**config.mk**
```make
export PLATFORM = ihp-sg13g2
export DESIGN_NAME = pass_slice
export DESIGN_NICKNAME = d
export VERILOG_FILES = /design/src/rtl/pass_slice.sv
export SDC_FILE = /design/constraint.sdc
export NUM_CORES = 1
export LEC_CHECK = 0
export BUFFER_PORTS_ARGS = -buffer_cell sg13g2_buf_4
export CELL_PAD_IN_SITES_DETAIL_PLACEMENT = 1
export CELL_PAD_IN_SITES_GLOBAL_PLACEMENT = 1
export CORE_ASPECT_RATIO = 1.25
export CORE_MARGIN = 20
export CORE_UTILIZATION = 41
export CTS_BUF_LIST = sg13g2_buf_16
export DETAILED_ROUTE_END_ITERATION = 7
export GPL_ROUTABILITY_DRIVEN = 0
export PLACE_DENSITY = 0.83
export SYNTH_ARGS = -nofsm -noshare
export SYNTH_HDL_FRONTEND = slang
export SYNTH_SLANG_ARGS = --single-unit
```
**constraint.sdc**
```tcl
create_clock -name Sclk -period 0.97 [get_ports Sclk]
set_input_delay 0.097 -clock Sclk [delete_from_list [all_inputs] [get_ports Sclk]]
set_output_delay 0.097 -clock Sclk [all_outputs]
set_load 0.01 [all_outputs]
```
**src/rtl/pass_slice.sv**
```systemverilog
// pass_slice: two-entry skid buffer (main + skid register) with an output beat counter.
// Optional channel reversal on capture when PASS_SLICE_SWAP_EN is defined.
module pass_slice #(
  parameter int WIDTH    = 16,
  parameter int CHANNELS = 2,
  parameter int CNT_W    = 16
) (
`ifdef PASS_SLICE_SWAP_EN
  input  logic                      swap,
`endif
  input  logic                      Sclk,
  input  logic                      Reset_n,
  input  logic [CHANNELS*WIDTH-1:0] in_data,
  input  logic                      in_valid,
  output logic                      in_ready,
  output logic [CHANNELS*WIDTH-1:0] out_data,
  output logic                      out_valid,
  input  logic                      out_ready,
  output logic [CNT_W-1:0]          beat_cnt
);
  localparam int DW = CHANNELS * WIDTH;
  typedef enum logic [1:0] {EMPTY, ONE, TWO} state_t;
  state_t state, next;
  logic [DW-1:0] main_q, skid_q, cap;
  logic load_main, load_skid, from_skid;
`ifdef PASS_SLICE_SWAP_EN
  logic [DW-1:0] rev;
  for (genvar k = 0; k < CHANNELS; k++) begin : g_rev
    assign rev[k*WIDTH +: WIDTH] = in_data[(CHANNELS-1-k)*WIDTH +: WIDTH];
  end
  assign cap = swap ? rev : in_data;
`else
  assign cap = in_data;
`endif
  // Handshake outputs decode the state flops only, so no in->out or ready->ready path exists.
  assign out_valid = state != EMPTY;
  assign in_ready  = state != TWO;
  assign out_data  = main_q;
  always_comb begin
    next      = state;
    load_main = 1'b0;
    load_skid = 1'b0;
    from_skid = 1'b0;
    case (state)
      EMPTY: begin
        load_main = in_valid;
        next      = in_valid ? ONE : EMPTY;
      end
      ONE: begin
        load_main = in_valid && out_ready;
        load_skid = in_valid && !out_ready;
        next      = in_valid ? (out_ready ? ONE : TWO) : (out_ready ? EMPTY : ONE);
      end
      TWO: begin
        load_main = out_ready;
        from_skid = 1'b1;
        next      = out_ready ? ONE : TWO;
      end
      default: next = EMPTY;
    endcase
  end
  always_ff @(posedge Sclk) begin
    if (!Reset_n) begin
      state    <= EMPTY;
      main_q   <= '0;
      skid_q   <= '0;
      beat_cnt <= '0;
    end else begin
      state <= next;
      if (load_main) main_q <= from_skid ? skid_q : cap;
      if (load_skid) skid_q <= cap;
      if (out_valid && out_ready) beat_cnt <= beat_cnt + 1'b1;
    end
  end
endmodule

```
After elaboration in Yosys (flattened, before gate mapping)
Index checks and enable logic that the tools add are counted.

storage, ports and cells
  input port bits = 36
  word-level logic and storage cells = 23
  register bits after elaboration = 82

operators by class
  equality and inequality tests = 3
  add/sub/neg operators = 1
  reduce and logical (&&, ||, !) cells = 6
  muxes and demuxes = 9

operators by type and width
  operator                 count
  $mux W32                 1
  $add A16 B1 Y16 const B  1
  $pmux W2 S3              1
  $mux W1                  4
  $mux W2                  2
  $logic_and A1 B1 Y1      3
  $pmux W1 S3              1
  $eq A2 B1 Y1 const B     1
  $eq A2 B2 Y1 const B     1
  $logic_not A2 Y1         1
  $ne A2 B2 Y1 const B     1
  $reduce_bool A2 Y1       1
  $logic_not A1 Y1         1

Depth between registers and ports, before layout
Gate-level depths: netlist of run 1.

  word-level depth = 3
  mapped depth = 6
  mapped depth without buffers = 4

Least setup slack after synthesis of run 1
OpenSTA, ideal clock, no wires.

  kind = flip-flop to flip-flop
  from = register state[1]
  to = register beat_cnt[15]
  setup time = 0.122 ns
  cell stages (with the launch flop) = 6
  data arrival time = 0.924 ns
  slack = -0.075 ns
  data required time = 0.848 ns
  path buffers = 1
  path through = dfrbpq_1 -> o21ai_1 -> or3_1 -> buf_4 -> nor3_1 -> mux2_1

on the way
  word-level cells in the longest chain between the ends = 2

RTL lines
  element                 line  RTL
  from (decl)             23    state_t state, next;
  from (signal assigned)  69    state <= next;
  $reduce_bool A2 Y1      36    assign out_valid = state != EMPTY;
  $logic_and A1 B1 Y1     72    if (out_valid && out_ready) beat_cnt <= beat_cnt + 1'b1;
  to (signal assigned)    72
  to (decl)               19    output logic [CNT_W-1:0] beat_cnt

No other way between the ends.
A chain may end at the register's enable or synchronous reset.

Final worst setup path of run 1
  from = register state[1]
  to = register main_q[29] (netlist: out_data[29])

on the way
  word-level cells in the longest chain between the ends = 3

RTL lines
  element               line  RTL
  $eq A2 B2 Y1          44    case (state)
  $mux W1               44
  $mux W32              70    if (load_main) main_q <= from_skid ? skid_q : cap;
  to (signal assigned)  70
  to (decl)             24    logic [DW-1:0] main_q, skid_q, cap;

Parallel ways exist; a longest one is shown, timed or not.

==> impl_metrics.py, run 1 <==
metrics = {
    "die": {
        "die_h_um": 190.2,
        "taps": 0,
        "start_util_pct": 41.97,
        "die_w_um": 160.1,
        "ios": 86,
        "die-area_um2": 30450,
        "core_area_um2": 17620,
        "rows": 39,
    },
    "route": {
        "metal4_length_um": 639,
        "drc_errors": 0,
        "wl_metal3_mm": 6.897,
        "ant_nets": 0,
        "highest_layer": "Metal5",
        "drt_first_pass_iters": 4,
        "drtIter0Drc": 156,
        "wl_per_cell_um": 30.09,
        "wirelength_mm": 19.14,
        "post_drt_via_cell_ratio": 5.605,
        "metal2_length_mm": 11.60,
        "vias": 3565,
    },
    "layout": {
        "design_area_um2": 11630,
        "antenna_cells": 0,
        "num-nets-final": 660,
        "final_core_util_pct": 66.01,
        "drive_gt1_share_pct": 35.53,
        "area_delta_synth_final_pct": 57.26,
    },
    "timing": {
        "hold_viol": 0,
        "post-route-period-util_pct": 122.5,
        "setup_violations": 68,
        "period_needed_ns": 1.188,
        "clock.fmax_ghz": 0.8417,
        "tightest_slew_ns": 0.2351,
        "fin_skew_ns": 0.004584,
        "rsz0062_at_grt": "true",
        "slew_headroom_pct": 90.62,
        "setup_ws_ns": -0.2181,
        "drv_fanout": 1,
        "slew_violations": 0,
    },
    "synthesis": {
        "synth_top_area_share_pct": 54.32,
        "synthXorXnorAreaFrac_pct": 1.374,
        "synthCells": 385,
        "synth_mux_area_share_pct": 16.51,
        "yosysSeqAreaShare_pct": 54.32,
        "yosys.area_share.simple_pct": 21.07,
        "synth.area.top_cells": "dfrbpq_1 54%, mux2_1 16%, and2_1 4.3%, nor3_1 4.3%, nor2_1 4.1%",
        "synth_warnings": 1,
        "synth_compound_area_share_pct": 2.355,
        "synth_cell_type_count": 29,
        "synth-main-ff-cell": "dfrbpq_1",
        "synth_area_um2": 7395,
        "synth.avg_cell_area_um2": 19.21,
        "synth_seq_cells": 82,
        "yosysTopAreaCell": "dfrbpq_1",
        "synth_comb_area_leader": "simple AND/OR/NAND/NOR gates",
    },
    "global_route": {
        "grt_usage_pct": 8.049,
        "grt_pass1_vias": 3711,
        "grt_pass1_wl_mm": 27.37,
        "antenna_found_initial": 0,
        "grt-ovfl-total": 0,
        "grt_max_degree": 17,
    },
    "power_and_ir_drop": {
        "fin_total_pwr_uw": 9862,
        "power.density_nw_per_um2": 848.0,
        "power.leakage_uw": 0.4181,
        "vdd_drop_max_mv": 10.70,
    },
    "clock_tree": {
        "clk_latency_ns": 0.21,
        "h-tree-depth": 4,
        "cts_root_buf": "buf_16",
        "cts_made_buffers": 17,
        "postCtsHoldBufs": 0,
        "clock-sinks": 82,
        "path_clk_slew_ns": 0.03,
        "clock_path_buffers": 2,
        "cts_tree": "done",
    },
    "worst_setup_path": {
        "path_max_fanout": 8,
        "max_stage_delay_ns": 0.20,
        "worst_path_most_repeated_cell": "buf_8",
        "crit_chain": "mux2_2 > a22oi_1 > buf_8 > buf_2 > buf_8 > nor2_1 > nor3_1",
        "cp-start-kind": "register",
        "crit_type": "register to register",
        "critPathCaptureType": "register",
        "required_ns": 1.03,
        "worst-endpoint-arrival_ns": 1.24,
        "slowest_stage": "dfrbpq_2",
    },
    "status": {
        "outcome": "finished with violations",
        "violations": "max-fanout violations, negative setup slack",
    },
    "place": {
        "dpl.hpwl_mm": 11.78,
        "io_buffers": 85,
        "pre_cts_ws_ns": -0.1151,
        "place_area_um2": 9734,
    },
    "worst_hold_path": {
        "worstHoldPathType": "input port to register",
    },
    "job": {
        "maxCapViolations": 0,
    },
}
-- cells in the final DEF, fill, tap and decap left out --
| master | synthesis | layout |
|---|---|---|
| buf_4 | 2 | 87 |
| tiehi | 1 | 82 |
| dfrbpq_1 | 82 | 74 |
| mux2_1 | 64 | 64 |
| buf_1 | 8 | 39 |
| and2_1 | 35 | 35 |
| buf_16 | 0 | 34 |
| nor2b_2 | 0 | 29 |
| nor2_1 | 42 | 29 |
| nor3_2 | 1 | 25 |
| inv_1 | 9 | 23 |
| nor2_2 | 0 | 13 |
| buf_8 | 3 | 13 |
| nor3_1 | 35 | 11 |
| o21ai_1 | 9 | 9 |
| dfrbpq_2 | 0 | 8 |
| buf_2 | 12 | 8 |
| nand2_1 | 7 | 7 |
| or3_1 | 8 | 7 |
| a21oi_1 | 9 | 7 |
| xnor2_1 | 6 | 6 |
| nor2b_1 | 33 | 4 |
| mux2_2 | 3 | 3 |
| nand4_1 | 3 | 3 |
| nand3_1 | 3 | 3 |
| nand2b_2 | 1 | 2 |
| a21oi_2 | 0 | 2 |
| nand2b_1 | 3 | 2 |
| or2_1 | 1 | 1 |
| a22oi_1 | 1 | 1 |
| or3_2 | 0 | 1 |
| and4_1 | 1 | 1 |
| or4_1 | 1 | 1 |
| nor4_2 | 0 | 1 |
| xor2_1 | 1 | 1 |
-- cells by family (layout without fill, tap and decap cells) --
kind of cell / Yosys count / after routing
AOI/OAI and AO/OA: 19 / 19
muxes: 67 / 67
DFF: 82 / 82
other: 1 / 82
xor gates and xnor gates: 7 / 7
and+or+nand+nor: 175 / 175
buffers and inverters: 34 / 204
-- per-layer routing --
layer / vias up / track usage [%]
Metal5: - / 0
Metal1: 1775 / -
Metal2: 1693 / 23.02
Metal3: 95 / 10.64
Metal4: 2 / 0.1195
-- state kept, by name, summed over array words and instances (netlist names) --
name	cells
beat_cnt	16
out_data	32
skid_q	32
state	2
-- power by group --
| group | internal, µW | switching [µW] |
|---|---|---|
| registers | 4790 | 84.8 |
| clock network | 2570 | 1170 |
| logic | 748 | 495 |
| total | 8110 | 1750 |
-- critical path: cells and delay by family, from the launching register on --
| kind | cells | cell delay [ns] |
|---|---|---|
| and+or+nand+nor | 2 | 0.19 |
| buffers and inverters | 3 | 0.31 |
| muxes | 1 | 0.19 |
| AOI/OAI and AO/OA | 1 | 0.14 |
| DFF | 1 | 0.20 |
-- synth_stat cells (2+ instances only) --
cell and number:
and2_1 35, buf_4 2, buf_1 8, buf_8 3
dfrbpq_1 82, inv_1 9, nand2_1 7, nand3_1 3
xnor2_1 6, mux2_2 3, nor2b_1 33, nor2_1 42
mux2_1 64, nand2b_1 3, nor3_1 35, buf_2 12
nand4_1 3, or3_1 8, a21oi_1 9, o21ai_1 9
-- metrics by stage --
step           setup TNS [ns]  hold WS (ns)  instances
6_report               -5.670       0.06231        636
5_1_grt                -8.599       0.03819        636
4_1_cts                -2.466       0.03243        624
3_5_place_dp           -3.320        0.2723        588
3_3_place_gp           -1.299        0.2730        588
2_1_floorplan        -0.01863        0.2077        466
-- layout make-up --
| class | instances | area (µm²) |
|---|---|---|
| fillers | 1038 | 5989 |
| flip-flops and latches | 82 | 4032 |
| multi-input cells | 268 | 3411 |
| repair buffers | 164 | 2696 |
| clock buffers | 17 | 771.1 |
| tie cells | 82 | 595.1 |
| clock inverters | 14 | 76.20 |
| inverters | 9 | 48.99 |
-- worst paths after layout --
check | start | to | slack [ns] | cells past startpoint
max | state[1]$_SDFF_PN0_ | out_data[29]$_SDFFE_PN0P_ | -0.22 | 7
min | Reset_n | skid_q[24]$_SDFFE_PN0P_ | 0.06 | 2
max reg2reg | state[1]$_SDFF_PN0_ | out_data[29]$_SDFFE_PN0P_ | -0.22 | 7
min reg2reg | out_data[4]$_SDFFE_PN0P_ | out_data[4]$_SDFFE_PN0P_ | 0.30 | 2
-- repair_timing --
action	4_1_cts	5_1_grt
setup endpoints to repair	66	77
gates cloned	0	0
resized for setup	83	38
pin swaps	26	21
setup buffers	5	15
Note: power is estimated with default switching activity, not from simulation.
==> inputs of run 2 (changes only) <==
- CORE_MARGIN: 20 -> not set
- CORE_UTILIZATION: 41 -> 42
- CTS_BUF_LIST: sg13g2_buf_16 -> sg13g2_buf_4 sg13g2_buf_8
- GPL_TIMING_DRIVEN: not set -> 0
- PLACE_DENSITY: 0.83 -> 0.85
==> run 2 against run 1 <==
Net effect:
- the run still ends with max-fanout violations, negative setup slack unresolved
- combinational power about the same
- via count rose by 1.2%
- clock-buffer cell count unchanged
- sequential share of layout area rose by 0.84 points
- clock power is 38% lower
- first-iteration DRC count shrank 1.3%
- die area is 7.5% lower
- non-clock buffer count down 1
- final area down 2.3%
- flip-flop and latch count unchanged
- critical path type unchanged
- largest power group unchanged
- highest routed layer unchanged
==> impl_metrics.py, run 2 (synthesis results as in run 1) <==
metrics = {
    "status": {
        "outcome": "finished with violations",
        "violations": "max-fanout violations, negative setup slack",
    },
    "worst_hold_path": {
        "worstHoldPathType": "input port to register",
    },
    "timing": {
        "drv_fanout": 1,
        "slew_violations": 0,
        "period_needed_ns": 1.206,
        "clock.fmax_ghz": 0.8290,
        "rsz0062_at_grt": "true",
        "slew_headroom_pct": 87.41,
        "tightest_slew_ns": 0.3158,
        "whs_ns": 0.1022,
        "post-route-period-util_pct": 124.4,
        "fin_setup_tns_ns": -10.66,
        "setup_ws_ns": -0.2362,
        "setup_violations": 74,
        "hold_viol": 0,
        "fin_skew_ns": 0.006467,
    },
    "clock_tree": {
        "clk_latency_ns": 0.23,
        "clock-sinks": 82,
        "cts_tree": "done",
        "path_clk_slew_ns": 0.03,
        "h-tree-depth": 4,
        "cts_made_buffers": 17,
        "clock_path_buffers": 2,
        "cts_root_buf": "buf_8",
    },
    "route": {
        "ant_nets": 0,
        "post_drt_via_cell_ratio": 5.673,
        "drt_first_pass_iters": 5,
        "drc_errors": 0,
        "wirelength_mm": 20.41,
        "drtIter0Drc": 154,
        "wl_per_cell_um": 32.08,
        "vias": 3608,
    },
    "die": {
        "die-area_um2": 28180,
        "taps": 0,
        "die_w_um": 153.7,
        "ios": 86,
        "rows": 38,
        "die_h_um": 183.4,
        "start_util_pct": 43.60,
        "core_area_um2": 16960,
    },
    "layout": {
        "antenna_cells": 0,
        "drive_gt1_share_pct": 38.36,
        "final_common_cell": "buf_4",
        "mostFrequentLayoutCells": "87 x buf_4, 82 x tiehi, 72 x dfrbpq_1",
        "num-nets-final": 659,
        "area_delta_synth_final_pct": 53.68,
    },
    "global_route": {
        "grt_pass1_vias": 3856,
        "antenna_found_initial": 0,
        "grt-ovfl-total": 0,
        "grt_pass1_wl_mm": 29.53,
        "grt_usage_pct": 9.616,
        "grt_max_degree": 17,
    },
    "worst_setup_path": {
        "crit_chain": "mux2_2 > a22oi_1 > buf_2 > buf_16 > buf_16 > buf_16 > nor2_1 > nor3_2",
        "rr_worst_depth": 8,
        "path_buf_inv": 4,
        "path_max_fanout": 8,
        "worstReg2RegStart": "state[1]$_SDFF_PN0_",
        "crit_end": "out_data[22]$_SDFFE_PN0P_",
        "cp-start-kind": "register",
        "worst_path_most_repeated_cell": "buf_16",
        "worst-endpoint-arrival_ns": 1.29,
        "r2r_end": "out_data[22]$_SDFFE_PN0P_",
        "r2r_slack_ns": -0.24,
        "path_depth": 8,
        "max_stage_delay_ns": 0.21,
        "required_ns": 1.06,
        "cp-startpoint": "state[1]$_SDFF_PN0_",
        "critPathTopFamily": "buffers and inverters",
        "critPathCaptureType": "register",
        "slowest_stage": "dfrbpq_2",
        "crit_type": "register to register",
    },
    "power_and_ir_drop": {
        "fin_total_pwr_uw": 8444,
        "internal_power_uw": 6845,
        "p_comb_share_pct": 14.9,
        "power.density_nw_per_um2": 742.9,
        "netSwitchingPower_uw": 1599,
        "clkPwrFrac_pct": 27.4,
        "vdd_drop_max_mv": 19.12,
        "power.leakage_uw": 0.3836,
        "seqPwrFrac_pct": 57.6,
        "sw_frac_of_total_pct": 18.93,
    },
    "place": {
        "dpl.hpwl_mm": 12.30,
        "io_buffers": 84,
    },
    "job": {
        "maxCapViolations": 0,
    },
}
[run 2: changes by cell type in the layout (fill, tap and decap cells not counted), moves of 3 or more]
| cell | change |
|---|---|
| nor2_2 | +6 |
| a21oi_1 | -3 |
| buf_1 | -8 |
| nor2b_1 | +4 |
| buf_16 | -18 |
| nor3_1 | -5 |
| buf_2 | +3 |
| nor3_2 | +5 |
| a21oi_2 | +3 |
| nor2b_2 | -4 |
| nor2_1 | -6 |
| buf_8 | +22 |
[run 2: repair_timing]
| action | 4_1_cts | 5_1_grt |
|---|---|---|
| setup buffers | 26 | 7 |
| hold buffers | 0 | 0 |
| endpoints found under the setup margin | 82 | 81 |
| cloned | 0 | 0 |
| pin swaps | 37 | 16 |
| resized for setup | 130 | 37 |
[run 2: per-layer routing]
layer / routed length (µm) / track usage (%) / up-vias
Metal1: - / - / 1774
Metal2: 12300 / 27.51 / 1755
Metal3: 7553 / 12.51 / 77
Metal4: 535 / 0.3575 / 2
Metal5: 20 / 0 / -
[run 2: worst reg2reg max path, delay by kind of cell (launching register included)]
family          cells  stage delay (ns)
flops               1             0.21
buf+inv             4             0.38
simple gates        2             0.18
compound gates      1             0.10
mux                 1             0.19
[run 2: final cells by class]
type,instances,area [µm²]
Clock inverter,15,81.65
Fill cell,1017,5596
Tie cell,82,595.1
Multi-Input combinational cell,268,3466
Sequential cell,82,4035
Clock buffer,17,401.0
Timing Repair Buffer,138,2203
Buffer,25,535.2
Inverter,9,48.99
[run 2: how the worst min path moves through the flow]
stage / start / endpoint / slack (ns) / cells after the start
2_1_floorplan: out_ready / state[1]$_SDFF_PN0_ / 0.21 / 2
3_3_place_gp: out_data[6]$_SDFFE_PN0P_ / out_data[6]$_SDFFE_PN0P_ / 0.30 / 2
3_5_place_dp: out_data[2]$_SDFFE_PN0P_ / out_data[2]$_SDFFE_PN0P_ / 0.30 / 2
4_1_cts: out_ready / state[1]$_SDFF_PN0_ / 0.08 / 3
5_1_grt: out_ready / state[1]$_SDFF_PN0_ / 0.09 / 3
6_report: out_ready / state[1]$_SDFF_PN0_ / 0.10 / 3
[run 2: power groups by stage]
stage	Clock, µW	Sequential, µW	Combinational, µW
6_report	2320	4870	1260
5_1_grt	2510	4870	1330
4_1_cts	2290	4860	1140
3_5_place_dp	0	4890	790
3_3_place_gp	0	4890	738
2_1_floorplan	0	4900	394
[run 2: through the flow]
stage / util [%] / instances / setup WS, ns / cell area [µm²]
final: 67.01 / 636 / -0.2362 / 11370
after global routing: 67.01 / 636 / -0.2921 / 11370
after detailed placement: 55.41 / 573 / -0.5134 / 9399
after floorplan: - / 466 / -0.01039 / 8012
after global placement: 54.43 / 550 / -0.1901 / 9232
after CTS: 65.43 / 630 / -0.1622 / 11100
==> inputs of run 3 (changes only) <==
- CAP_MARGIN: not set -> 10
- CELL_PAD_IN_SITES_DETAIL_PLACEMENT: 1 -> 0
==> run 3 against run 2 <==
Net effect:
- the run still ends with max-fanout violations, negative setup slack unresolved
- clock-buffer cell count unchanged
- final area increased by 1.4%
- first-iteration DRC count grew 3.2%
- clock skew about the same
- die area stayed put
- wire length down 26%
- critical path depth is the same
- non-clock buffer count up 9
- worst hold slack better by 0.0083 ns
- total power shrank 1.7%
==> impl_metrics.py, run 3 (synthesis results as in run 1) <==
metrics = {
    "layout": {
        "drive_gt1_share_pct": 35.81,
        "final_common_cell": "buf_4",
        "area_delta_synth_final_pct": 55.84,
        "mostFrequentLayoutCells": "88 x buf_4, 82 x tiehi, 72 x dfrbpq_1",
        "nFillCells": 769,
        "antenna_cells": 0,
        "design_area_um2": 11530,
        "num-nets-final": 668,
    },
    "die": {
        "rows": 38,
        "die_h_um": 183.4,
        "die-area_um2": 28180,
        "start_util_pct": 43.60,
        "taps": 0,
        "ios": 86,
        "die_w_um": 153.7,
        "core_area_um2": 16960,
    },
    "job": {
        "maxCapViolations": 0,
    },
    "global_route": {
        "grt_usage_pct": 7.348,
        "antenna_found_initial": 0,
        "grt_max_degree": 17,
        "grt-ovfl-total": 0,
        "grt_pass1_vias": 3491,
        "grt_pass1_wl_mm": 23.02,
    },
    "route": {
        "highest_layer": "Metal5",
        "vias": 3295,
        "wl_per_cell_um": 23.52,
        "post_drt_via_cell_ratio": 5.109,
        "metal4_length_um": 245,
        "metal2_length_mm": 8.855,
        "ant_nets": 0,
        "drtIter0Drc": 159,
        "wirelength_mm": 15.17,
        "wl_metal3_mm": 6.063,
        "drc_errors": 0,
        "drt_first_pass_iters": 4,
    },
    "worst_setup_path": {
        "critPathCaptureType": "register",
        "crit_type": "register to register",
        "path_max_fanout": 8,
        "cp-start-kind": "register",
        "required_ns": 1.08,
        "rr_worst_depth": 8,
        "worst-endpoint-arrival_ns": 1.23,
    },
    "worst_hold_path": {
        "worstHoldPathType": "input port to register",
        "whs_path_depth": 3,
    },
    "power_and_ir_drop": {
        "vdd_drop_max_mv": 16.85,
        "p_comb_share_pct": 14.4,
        "clkPwrFrac_pct": 27.1,
        "sw_frac_of_total_pct": 17.37,
        "internal_power_uw": 6860,
        "power.density_nw_per_um2": 720.3,
        "power.leakage_uw": 0.4490,
        "fin_total_pwr_uw": 8302,
        "seqPwrFrac_pct": 58.5,
        "netSwitchingPower_uw": 1442,
    },
    "clock_tree": {
        "postCtsHoldBufs": 0,
        "h-tree-depth": 4,
        "clock_path_buffers": 2,
        "path_clk_slew_ns": 0.03,
        "cts_root_buf": "buf_8",
        "clock-sinks": 82,
        "clk_latency_ns": 0.23,
        "cts_made_buffers": 17,
        "cts_tree": "done",
    },
    "status": {
        "outcome": "finished with violations",
        "violations": "max-fanout violations, negative setup slack",
    },
    "place": {
        "dpl.hpwl_mm": 10.99,
        "place_area_um2": 9399,
        "io_buffers": 84,
    },
    "timing": {
        "hold_viol": 0,
        "slew_violations": 0,
        "period_needed_ns": 1.122,
        "post-route-period-util_pct": 115.7,
        "slew_headroom_pct": 91.37,
        "setup_violations": 76,
        "fin_setup_tns_ns": -7.452,
        "clock.fmax_ghz": 0.8912,
        "fin_skew_ns": 0.006941,
        "setup_ws_ns": -0.1521,
        "whs_ns": 0.1105,
        "tightest_slew_ns": 0.2165,
        "drv_fanout": 1,
        "rsz0062_at_grt": "true",
    },
}
==> run 3: cell count changes in the layout (fill, tap and decap cells not counted), sizes merged <==
cell	change
buf	+9
==> run 3: worst max-delay path, cell delays in order, from the launching register on <==
cell and delay [ns]:
dfrbpq_2 0.21, mux2_2 0.19, a22oi_1 0.09, buf_2 0.13, buf_16 0.10, buf_16 0.08, buf_16 0.07, nor2b_2 0.10
nor3_2 0.04
==> run 3: worst paths after layout <==
check / startpoint / end / slack (ns)
max: state[1]$_SDFF_PN0_ / out_data[21]$_SDFFE_PN0P_ / -0.15
min: out_ready / state[1]$_SDFF_PN0_ / 0.11
max reg2reg: state[1]$_SDFF_PN0_ / out_data[21]$_SDFFE_PN0P_ / -0.15
min reg2reg: out_data[2]$_SDFFE_PN0P_ / out_data[2]$_SDFFE_PN0P_ / 0.29
==> run 3: area by class of cell <==
cell class	count	area, µm²	area share (%)
Inverter	9	50.80	0.4408
Buffer	24	589.7	5.116
Timing Repair Buffer	148	2386	20.70
Multi-Input combinational cell	268	3386	29.38
Sequential cell	82	4035	35.01
Clock buffer	17	401.0	3.479
Clock inverter	15	81.65	0.7084
Tie cell	82	595.1	5.164
==> run 3: metrics by stage <==
step,util (%),setup WS (ns),std cells
floorplan,-,-0.01039,466
global placement,54.43,-0.1901,550
detailed placement,55.41,-0.4613,573
CTS,65.12,-0.1406,637
global route,67.95,-0.2140,645
finish,67.95,-0.1521,645
==> run 3: layer usage <==
metal | GRT usage, % | up-vias
Metal5 | 0 | -
Metal3 | 10.83 | 36
Metal2 | 19.63 | 1465
Metal1 | - | 1792
Metal4 | 0 | 2
==> run 3: what timing repair did <==
action,CTS,global route
pin swaps,38,27
setup endpoints to repair,82,81
setup buffers,33,11
gates resized for setup,116,50
==> run 3: power by group through the flow <==
stage / clock [µW] / sequential, µW / combinational [µW]
2_1_floorplan: 0 / 4900 / 394
4_1_cts: 2300 / 4850 / 1100
3_3_place_gp: 0 / 4890 / 738
6_report: 2250 / 4860 / 1200
5_1_grt: 2450 / 4870 / 1280
3_5_place_dp: 0 / 4890 / 779
